--- config.mk ---
export PLATFORM = ihp-sg13g2
export DESIGN_NAME = ising_problem_loader
export DESIGN_NICKNAME = d
export VERILOG_FILES = /design/src/rtl/ising_problem_loader.sv
export SDC_FILE = /design/constraint.sdc
export NUM_CORES = 1
export LEC_CHECK = 0
export BUFFER_PORTS_ARGS = -buffer_cell sg13g2_buf_2
export CORE_MARGIN = 24
export CORE_UTILIZATION = 40
export CTS_CLUSTER_SIZE = 4
export DETAILED_ROUTE_END_ITERATION = 10
export PLACE_DENSITY = 0.65
export SYNTH_ARGS = -nofsm -noshare
export SYNTH_HDL_FRONTEND = slang
export SYNTH_SLANG_ARGS = --single-unit
export TNS_END_PERCENT = 1
--- constraint.sdc ---
create_clock -name clk -period 1.6 [get_ports clk]
set_input_delay 0.08 -clock clk [delete_from_list [all_inputs] [get_ports clk]]
set_output_delay 0.08 -clock clk [all_outputs]
set_load 0.01 [all_outputs]
--- src/rtl/ising_problem_loader.sv ---
// Ising problem loader: writes counter config, coupling weights and optional
// local-field weights into the annealer, runs it for a programmed number of
// cycles, then reads back phases and thresholds them into spin bits.
module ising_problem_loader #(
  parameter int          N                = 8,
  parameter int          NUM_WEIGHTS      = 3,
  parameter logic [31:0] WEIGHT_ADDR_BASE = 32'h0000_0000,
  parameter logic [31:0] PHASE_ADDR_BASE  = 32'h0010_0000,
  parameter logic [31:0] START_ADDR       = 32'h0020_0000,
  parameter logic [31:0] CTR_CUTOFF_ADDR  = 32'h0020_0004,
  parameter logic [31:0] CTR_MAX_ADDR     = 32'h0020_0008
) (
  input  logic                   clk,
  input  logic                   axi_rstn,
  input  logic                   go,
  output logic                   busy,
  output logic                   done,
  input  logic [31:0]            cfg_cutoff,
  input  logic [31:0]            cfg_max,
  input  logic [31:0]            cfg_run_cycles,
  input  logic [NUM_WEIGHTS-1:0] cfg_field_w,
  input  logic                   cfg_field_en,
  input  logic                   edge_valid,
  output logic                   edge_ready,
  input  logic [$clog2(N)-1:0]   edge_i,
  input  logic [$clog2(N)-1:0]   edge_j,
  input  logic [NUM_WEIGHTS-1:0] edge_w,
  input  logic                   edge_last,
  output logic                   m_wready,
  output logic [31:0]            m_wr_addr,
  output logic [31:0]            m_wdata,
  output logic [31:0]            m_araddr,
  input  logic [31:0]            m_rdata,
  output logic [N-1:0]           spins,
  output logic                   err
);

  localparam int IDX_W = $clog2(N);
  localparam int CNT_W = IDX_W + 1;
  localparam logic [CNT_W-1:0] N_CNT        = CNT_W'(N);
  localparam logic [CNT_W-1:0] LAST_K       = CNT_W'(N - 1);
  localparam logic [CNT_W-1:0] FIELD_LAST_K = CNT_W'(N - 2);

  typedef enum logic [3:0] {
    IDLE, CFG_CUT, CFG_MAX, EDGE_WAIT, EDGE_IJ, EDGE_JI, FIELD_IH, FIELD_HI,
    START, RUN, STOP, RD_ADDR, RD_CAP, DONE
  } state_t;

  state_t                 state, state_nxt;
  logic [31:0]            cut_q, max_q, run_q, run_cnt;
  logic [NUM_WEIGHTS-1:0] field_w_q, ew;
  logic                   field_en_q, elast;
  logic [CNT_W-1:0]       ei, ej, k;
  logic [N-1:0]           spin_buf;
  logic                   edge_bad;

  assign edge_bad = ({1'b0, edge_i} >= N_CNT) || ({1'b0, edge_j} >= N_CNT);

  function automatic logic [31:0] weight_addr(input logic [CNT_W-1:0] i, input logic [CNT_W-1:0] j);
    return WEIGHT_ADDR_BASE + (32'(i) << 2) + (32'(j) << 13);
  endfunction

  function automatic state_t after_edge(input logic last_flag, input logic field_en);
    if (!last_flag) return EDGE_WAIT;
    else if (field_en) return FIELD_IH;
    else return START;
  endfunction

  // State register, forced to IDLE by reset
  always_ff @(posedge clk) begin
    if (!axi_rstn) state <= IDLE;
    else           state <= state_nxt;
  end

  // Next-state decode and per-state bus outputs
  always_comb begin
    state_nxt  = state;
    busy       = 1'b1;
    edge_ready = 1'b0;
    m_wready   = 1'b0;
    m_wr_addr  = 32'd0;
    m_wdata    = 32'd0;
    m_araddr   = 32'd0;
    unique case (state)
      IDLE: begin
        busy = 1'b0;
        if (go) state_nxt = CFG_CUT;
      end
      CFG_CUT: begin
        m_wready  = 1'b1;
        m_wr_addr = CTR_CUTOFF_ADDR;
        m_wdata   = cut_q;
        state_nxt = CFG_MAX;
      end
      CFG_MAX: begin
        m_wready  = 1'b1;
        m_wr_addr = CTR_MAX_ADDR;
        m_wdata   = max_q;
        state_nxt = EDGE_WAIT;
      end
      EDGE_WAIT: begin
        edge_ready = 1'b1;
        if (edge_valid) begin
          if (edge_bad) state_nxt = after_edge(edge_last, field_en_q);
          else          state_nxt = EDGE_IJ;
        end
      end
      EDGE_IJ: begin
        m_wready  = 1'b1;
        m_wr_addr = weight_addr(ei, ej);
        m_wdata   = 32'(ew);
        state_nxt = (ei == ej) ? after_edge(elast, field_en_q) : EDGE_JI;
      end
      EDGE_JI: begin
        m_wready  = 1'b1;
        m_wr_addr = weight_addr(ej, ei);
        m_wdata   = 32'(ew);
        state_nxt = after_edge(elast, field_en_q);
      end
      FIELD_IH: begin
        m_wready  = 1'b1;
        m_wr_addr = weight_addr(k, LAST_K);
        m_wdata   = 32'(field_w_q);
        state_nxt = FIELD_HI;
      end
      FIELD_HI: begin
        m_wready  = 1'b1;
        m_wr_addr = weight_addr(LAST_K, k);
        m_wdata   = 32'(field_w_q);
        state_nxt = (k == FIELD_LAST_K) ? START : FIELD_IH;
      end
      START: begin
        m_wready  = 1'b1;
        m_wr_addr = START_ADDR;
        m_wdata   = 32'd1;
        state_nxt = RUN;
      end
      RUN: begin
        if (run_cnt <= 32'd1) state_nxt = STOP;
      end
      STOP: begin
        m_wready  = 1'b1;
        m_wr_addr = START_ADDR;
        m_wdata   = 32'd0;
        state_nxt = RD_ADDR;
      end
      RD_ADDR: begin
        m_araddr  = PHASE_ADDR_BASE + (32'(k) << 2);
        state_nxt = RD_CAP;
      end
      RD_CAP: begin
        state_nxt = (k == LAST_K) ? DONE : RD_ADDR;
      end
      DONE: begin
        busy      = 1'b0;
        state_nxt = IDLE;
      end
      default: state_nxt = IDLE;
    endcase
  end

  // Datapath: config capture, edge capture, counters, readback and flags
  always_ff @(posedge clk) begin
    if (!axi_rstn) begin
      cut_q      <= '0;
      max_q      <= '0;
      run_q      <= '0;
      run_cnt    <= '0;
      field_w_q  <= '0;
      field_en_q <= 1'b0;
      ei         <= '0;
      ej         <= '0;
      ew         <= '0;
      elast      <= 1'b0;
      k          <= '0;
      spin_buf   <= '0;
      spins      <= '0;
      done       <= 1'b0;
      err        <= 1'b0;
    end else begin
      done <= (state == DONE);
      case (state)
        IDLE: begin
          if (go) begin
            cut_q      <= cfg_cutoff;
            max_q      <= cfg_max;
            run_q      <= cfg_run_cycles;
            field_w_q  <= cfg_field_w;
            field_en_q <= cfg_field_en;
            err        <= 1'b0;
            k          <= '0;
          end
        end
        EDGE_WAIT: begin
          if (edge_valid) begin
            if (edge_bad) begin
              err <= 1'b1;
            end else begin
              ei    <= {1'b0, edge_i};
              ej    <= {1'b0, edge_j};
              ew    <= edge_w;
              elast <= edge_last;
            end
          end
        end
        FIELD_HI: k <= (k == FIELD_LAST_K) ? '0 : k + 1'b1;
        START:    run_cnt <= (run_q == 32'd0) ? 32'd1 : run_q;
        RUN:      run_cnt <= run_cnt - 32'd1;
        RD_CAP: begin
          spin_buf[k[IDX_W-1:0]] <= (m_rdata >= cut_q);
          k                      <= k + 1'b1;
        end
        DONE:     spins <= spin_buf;
        default: ;
      endcase
    end
  end

endmodule
==> results.yml, run 1 <==
timing:
  fin_worst_skew_ps: 6.59
  final_max_slew_viol_count: 0
  min_period_ps: 1490
  hold_viol: 0
  worst_pin_slew_ps: 314
  fin_crit_sh: 0.933
  rsz0062_at_grt: "yes"
  fmax_mhz: 670
  holdWs_ps: 43.4
  drv_fanout: 1
  max-slew-margin-rel: 0.875
  final-setup-viol-count: 0
  fin_ws_ps: 107
synthesis:
  netlist_area_um2: 17800
  avgSynthCellArea_um2: 16.3
  synth.distinct_cells: 36
  yosysSeqAreaShare: 0.460
  synthesis.instances: 1095
  ys.flop_type: "dfrbpq_1"
  yosysWarnings: 1
  ys_seq_elements: 167
global_route:
  grt_first_pass_wirelength_mm: 69.6
  grt_pass1_vias: 9657
  grt.overflow.total: 0
  grt_max_degree: 17
  antenna_found_initial: 0
  track_usage: 0.0913
die:
  io_pins: 255
  num_tap_cells: 0
  die_y_um: 259
  rows: 55
  core-area_um2: 43800
  fp.dieArea_um2: 67100
  start_util: 0.406
  die_x_um: 259
power_and_ir_drop:
  p_per_area_nw_per_um2: 482
  pwr-share-comb: 0.121
  internal_power_uw: 9710
  p_switching_uw: 2170
  p_seq_frac: 0.509
  fin_total_pwr_uw: 11900
  leakagePower_uw: 1.37
  vdd_drop_max_uv: 13000
  p_clk_frac: 0.370
  swShare: 0.182
job:
  maxCapViolCount: 0
detailed_routing:
  drt-wirelength-per-cell_um: 27.9
  drc_errors: 0
  routed_via_density: 5.49
  dr.first_iter.drc_count: 413
  vias: 9199
  routed_wl_mm: 46.7
  postRouteAntennaNets: 0
  drtPass1Iterations: 4
clock_tree:
  numClockSinks: 167
  insertion_delay_ps: 370
  cts_tree: "done"
  numCtsBuffers: 49
  cts_buffer_depth: 3
  root_buffer: "buf_8"
  clk_pin_slew_worst_paths_ps: 30
  h-tree-depth: 5
status:
  violations: "fanout limit"
  status: "finished with violations"
finish:
  layout.nets: 1817
  drive_gt1_frac: 0.189
  post-route-util: 0.562
  syn_to_final_growth_pct: 38.3
  layout_commonest_cell: "buf_2"
  final_area_um2: 24600
  final_cell_mix: "220 x buf_2, 167 x tiehi, 162 x dfrbpq_1"
  antenna_cells: 0
critical_path:
  cp.arrival_ps: 1410
  startpoint_type: "register"
  path_class: "register to output pin"
  critPathRequiredTime_ps: 1520
  cp_cell_sequence: "nor2_2 -> buf_8 -> inv_1 -> nor2_2 -> buf_8 -> buf_2 -> buf_4 -> a22oi_1 -> inv_1 -> buf_2"
  worstPathMaxFanout: 7
  crit_path_end_kind: "output pin"
  max_stage_delay_ps: 200
  crit_slowest_cell: "dfrbpq_2"
  critPathTopFamily: "buffers and inverters"
  critical_path_buf_inv_count: 7
placed_design:
  gp_congestion: 0.577
  pre_cts_ws_ps: -61.4
  dp_hpwl_mm: 36.4
  port_buffers: 203
  dpl_cell_area_um2: 21100
min_path:
  hp-class: "input pin to register"
[metal layers]
| metal | track usage | vias to the layer above | wire [um] |
|---|---|---|---|
| Metal3 | 0.153 | 225 | 21700 |
| Metal5 | 0 | - | 14 |
| Metal2 | 0.213 | 4162 | 23200 |
| Metal1 | - | 4810 | - |
| Metal4 | 0.00601 | 2 | 1830 |
[sequential cells by signal, summed over array words and instances, names as in the netlist, 3 cells and up]
register,flops
cut_q,32
ei,3
ej,3
ew,3
field_w_q,3
k,4
max_q,32
run_cnt,32
run_q,32
spin_buf,8
spins,8
state,4
[worst register-to-register path, stage delays in order (launching register included)]
cell and delay [ps]:
dfrbpq_1 220, nor4_1 290, nand3b_1 230, nor4_1 280, nor2_1 90, or2_1 130, nor3_1 90
[power by group through the flow]
| stage | logic, uW | registers, uW | clock network (uW) |
|---|---|---|---|
| 4_1_cts | 1390 | 6050 | 4430 |
| 6_report | 1440 | 6050 | 4390 |
| 3_5_place_dp | 1200 | 6100 | 0 |
| 3_3_place_gp | 1190 | 6090 | 0 |
| 2_1_floorplan | 853 | 6030 | 0 |
| 5_1_grt | 1560 | 6070 | 4600 |
[cell usage after synthesis, types with 20 or more instances]
master | instances | area share
a21oi_1 | 48 | 0.024
a22oi_1 | 62 | 0.038
and2_1 | 123 | 0.063
buf_1 | 97 | 0.040
buf_2 | 23 | 0.012
dfrbpq_1 | 167 | 0.46
inv_1 | 57 | 0.017
mux2_1 | 120 | 0.12
nand2_1 | 35 | 0.014
nand2b_1 | 39 | 0.020
nand3_1 | 20 | 0.010
nor2_1 | 69 | 0.028
nor3_1 | 32 | 0.016
o21ai_1 | 70 | 0.036
[path summary, 6_finish.rpt]
path	startpoint	endpoint	slack, ps	cells past startpoint
worst min-delay path	axi_rstn	run_cnt[31]	40	4
worst max register to register	run_cnt[24]	state[2]	130	6
worst max-delay path	state[2]	m_wdata[27]	110	10
worst min register to register	spins[1]	spins[1]	300	2
[logic make-up (layout without fill, tap and decap cells)]
group / after synthesis / after routing / share of synthesized area
AOI/OAI and AO/OA: 202 / 202 / 0.115
DFF: 167 / 167 / 0.460
buffers and inverters: 182 / 547 / 0.0766
muxes: 122 / 122 / 0.125
xor gates and xnor gates: 21 / 21 / 0.0171
and+or+nand+nor: 399 / 399 / 0.206
other: 2 / 218 / 0.000816
[timing repair]
action,4_1_cts,5_1_grt
setup buffers,1,7
pin swaps,0,5
hold buffers,112,0
resized for setup,12,18
setup endpoints to repair,42,47
endpoints found under the hold margin,112,0
[area by class of cell]
cell class	count	area (um2)
clock buffers	49	1500
repair buffers	434	4700
fillers	2390	19200
clock inverters	7	38.1
inverters	57	312
multi-input cells	744	8290
tie cells	218	1580
flip-flops and latches	167	8190
[stage by stage]
step                      TNS [ps]  cells
after floorplan                  0   1311
after global placement       -51.3   1498
after detailed placement      -245   1500
after CTS                    -12.9   1669
after global routing         -8.82   1676
final                            0   1676
(Power assumes the default switching activity.)
==> run 2, diff against run 1 <==
==> constraint.sdc (replaced) <==
create_clock -name clk -period 1.6 [get_ports clk]
set_input_delay 0.32 -clock clk [delete_from_list [all_inputs] [get_ports clk]]
set_output_delay 0.32 -clock clk [all_outputs]
set_load 0.01 [all_outputs]
==> results.yml, run 2 (synthesized netlist as in run 1, its figures left out) <==
status:
  status: "finished with violations"
  violations: "fanout limit"
timing:
  max-slew-margin-rel: 0.886
  drv_fanout: 1
  fmax_mhz: 626
  final-setup-viol-count: 0
  min_period_ps: 1600
  final_max_slew_viol_count: 0
  setup_tns_ps: 0
  hold_viol: 0
  worst_pin_slew_ps: 287
  rsz0062_at_grt: "yes"
  fin_worst_skew_ps: 9.90
  fin_crit_sh: 0.999
global_route:
  grt_first_pass_wirelength_mm: 65.3
  grt_max_degree: 17
  antenna_found_initial: 0
  track_usage: 0.0863
  grt_pass1_vias: 9191
  grt.overflow.total: 0
detailed_routing:
  wl_metal4_mm: 1.44
  drtPass1Iterations: 5
  postRouteAntennaNets: 0
  drc_errors: 0
  wl_metal2_mm: 22.4
  dr_wl_metal3_mm: 21.1
  highest_layer: "Metal5"
  drt-wirelength-per-cell_um: 28.3
  dr.first_iter.drc_count: 575
  vias: 8813
  routed_via_density: 5.55
  routed_wl_mm: 44.9
placed_design:
  gp_congestion: 0.585
  dp_hpwl_mm: 36.4
  port_buffers: 203
clock_tree:
  numCtsBuffers: 49
  numClockSinks: 167
  cts_tree: "done"
  h-tree-depth: 5
  clk_pin_slew_worst_paths_ps: 30
  root_buffer: "buf_8"
  insertion_delay_ps: 370
  cts_buffer_depth: 3
critical_path:
  cpMostUsedCell: "buf_8"
  crit_path_end_kind: "output pin"
  startpoint_type: "register"
  worstPathMaxFanout: 8
  critPathRequiredTime_ps: 1280
  critical_path_buf_inv_count: 4
  ff2ff_path_depth: 9
  max_stage_delay_ps: 220
  cp_cell_sequence: "inv_2 -> buf_8 -> nor2_2 -> buf_8 -> a21oi_1 -> o21ai_1 -> buf_2"
  critPathTopFamily: "buffers and inverters"
  cp.arrival_ps: 1280
  cp.depth: 7
  path_class: "register to output pin"
  crit_slowest_cell: "dfrbpq_2"
die:
  fp.dieArea_um2: 67100
  die_y_um: 259
  die_x_um: 259
  num_tap_cells: 0
  io_pins: 255
  start_util: 0.406
  core-area_um2: 43800
  rows: 55
finish:
  nFillCells: 2521
  layout.nets: 1729
  drive_gt1_frac: 0.227
  syn_to_final_growth_pct: 30.3
  layout.area.seq_um2: 8200
  antenna_cells: 0
  layout_commonest_cell: "buf_2"
  final_cell_mix: "236 x buf_2, 167 x tiehi, 155 x dfrbpq_1"
  multi_input_area_um2: 8340
power_and_ir_drop:
  vdd_drop_max_uv: 13300
  leakagePower_uw: 1.42
  p_per_area_nw_per_um2: 507
  fin_total_pwr_uw: 11800
min_path:
  hp-class: "input pin to register"
  hold_path_depth: 2
job:
  maxCapViolCount: 0
## run 2: stage by stage
step           hold slack (ps)   util  setup WS, ps  cell area, um2  instances
2_1_floorplan              273      -           271           19400       1311
3_3_place_gp               298  0.483          -118           21200       1507
3_5_place_dp               301  0.483          -130           21200       1507
4_1_cts                    169  0.522         -20.3           22900       1571
5_1_grt                    170  0.530          -105           23200       1588
6_report                   190  0.530          2.20           23200       1588
## run 2: final cells by class
class,count,area share
multi-input cells,744,0.359
tie cells,218,0.0682
clock buffers,49,0.0648
repair buffers,346,0.139
clock inverters,7,0.00164
inverters,57,0.0138
flip-flops and latches,167,0.354
## run 2: timing repair
item	in CTS	in global routing
hold buffers	0	0
setup buffers	8	17
endpoints found under the setup margin	51	52
pin swaps	6	21
resized for setup	34	37
## run 2: per-layer routing
layer | track usage | vias to the layer above
Metal3 | 0.148 | 185
Metal2 | 0.201 | 3982
Metal1 | - | 4640
Metal5 | 0 | -
Metal4 | 0.00196 | 6
## run 2: final timing paths
path / from / end / slack, ps
setup / recovery: state[2] / m_wr_addr[15] / 2
hold / removal: axi_rstn / run_q[17] / 190
setup reg to reg: cut_q[26] / spin_buf[7] / 80
hold reg to reg: spin_buf[6] / spins[6] / 310
## run 2: power by group
part	internal (uW)	total, uW	switching (uW)
registers	5920	6060	132
logic	706	1310	599
clock network	2980	4390	1410
total	9610	11800	2140
==> run 3, diff against run 2 <==
BUFFER_PORTS_ARGS = -buffer_cell sg13g2_buf_4   (was -buffer_cell sg13g2_buf_2)
==> results.yml, run 3 (synthesized netlist as in run 1, its figures left out) <==
timing:
  worst_pin_slew_ps: 285
  fin_ws_ps: -22.8
  min_period_ps: 1620
  drv_fanout: 1
  rsz0062_at_grt: "yes"
  fin_worst_skew_ps: 7.78
  setup_tns_ps: -44.0
  final-setup-viol-count: 3
  holdWs_ps: 138
  hold_viol: 0
  fin_crit_sh: 1.01
  final_max_slew_viol_count: 0
  max-slew-margin-rel: 0.886
  fmax_mhz: 616
clock_tree:
  insertion_delay_ps: 370
  root_buffer: "buf_8"
  cts_hold_buf: 0
  numCtsBuffers: 49
  clk_pin_slew_worst_paths_ps: 30
  numClockSinks: 167
  cts_buffer_depth: 3
  cts_tree: "done"
  h-tree-depth: 5
finish:
  drive_gt1_frac: 0.216
  antenna_cells: 0
  final_area_um2: 24300
  layout.nets: 1730
  final_cell_mix: "209 x buf_4, 167 x tiehi, 153 x dfrbpq_1"
  syn_to_final_growth_pct: 36.3
  layout_commonest_cell: "buf_4"
global_route:
  grt_max_degree: 17
  grt.overflow.total: 0
  grt_pass1_vias: 9188
  antenna_found_initial: 0
  track_usage: 0.0887
  grt_first_pass_wirelength_mm: 67.2
status:
  violations: "fanout limit, setup timing"
  status: "finished with violations"
power_and_ir_drop:
  pwr-share-comb: 0.117
  swShare: 0.181
  internal_power_uw: 9700
  p_switching_uw: 2140
  leakagePower_uw: 1.40
  p_per_area_nw_per_um2: 488
  vdd_drop_max_uv: 8230
  p_seq_frac: 0.512
  p_clk_frac: 0.371
detailed_routing:
  drt-wirelength-per-cell_um: 28.7
  postRouteAntennaNets: 0
  wl_metal2_mm: 22.7
  drc_errors: 0
  routed_wl_mm: 45.7
  vias: 8833
  wl_metal4_mm: 1.32
  dr_wl_metal3_mm: 21.7
  dr.first_iter.drc_count: 566
  drtPass1Iterations: 5
  routed_via_density: 5.56
critical_path:
  critPathRequiredTime_ps: 1280
  worstPathMaxFanout: 6
  cp.arrival_ps: 1300
  crit_path_end_kind: "output pin"
  path_class: "register to output pin"
  rr_startpoint: "cut_q[26]"
  setup.worst_path.start: "state[2]"
  startpoint_type: "register"
placed_design:
  gp_congestion: 0.579
  dp_hpwl_mm: 37.2
  dpl_cell_area_um2: 22300
  port_buffers: 203
job:
  maxCapViolCount: 0
die:
  fp.dieArea_um2: 67100
  rows: 55
  start_util: 0.406
  core-area_um2: 43800
  die_y_um: 259
  die_x_um: 259
  num_tap_cells: 0
  io_pins: 255
min_path:
  hold_start: "axi_rstn"
  hp-class: "input pin to register"
-- run 3: cell count changes in the layout (fill, tap and decap cells not counted), moves of 2 or more --
cell,before,now
buf_2,236,23
buf_4,8,209
buf_1,90,104
a21oi_1,43,47
a21oi_2,5,1
dfrbpq_1,155,153
dfrbpq_2,12,14
inv_2,5,3
-- run 3: routing by layer --
metal	up-vias	GRT usage	part of all wire
Metal1	4633	-	-
Metal2	4000	0.205	0.50
Metal3	200	0.154	0.47
Metal4	0	0.000457	0.029
Metal5	-	0	0
-- run 3: repair_timing --
action	CTS	global route
resized for setup	41	27
setup buffers	11	13
pin swaps	5	18
setup endpoints to repair	52	55
-- run 3: path summary, 6_finish.rpt --
path	endpoint	slack, ps	depth (start not counted)
worst max-delay path	m_wr_addr[3]	-20	6
worst min-delay path	run_q[5]	140	2
worst max register to register	spin_buf[2]	100	9
worst min register to register	spins[2]	300	2
-- run 3: critical path, cell delays in order (launching register included) --
cell and delay [ps]:
dfrbpq_2 230, buf_2 110, buf_2 100, nand2b_1 60, nor3_1 50, nor4_2 210, buf_4 160
-- run 3: stage by stage --
stage | utilization | instances | power, uW | worst slack (ps)
2_1_floorplan | - | 1311 | 6880 | 271
3_3_place_gp | 0.508 | 1510 | 7390 | 42.9
3_5_place_dp | 0.508 | 1510 | 7410 | -50.1
4_1_cts | 0.549 | 1577 | 11800 | -35.2
5_1_grt | 0.554 | 1589 | 12200 | -135
6_report | 0.554 | 1589 | 11800 | -22.8
-- run 3: area by class of cell --
class                   count  area, um2
clock buffers              49       1500
clock inverters             7       38.1
fillers                  2395      19600
inverters                  57        321
multi-input cells         744       8330
flip-flops and latches    167       8210
tie cells                 218       1580
repair buffers            347       4280
-- run 3: power by group through the flow --
stage                     clock network, uW  registers [uW]  logic (uW)
after floorplan                           0            6030         853
after global routing                   4630            6080        1510
after CTS                              4430            6060        1350
final                                  4390            6060        1390
after global placement                    0            6100        1280
after detailed placement                  0            6110        1300
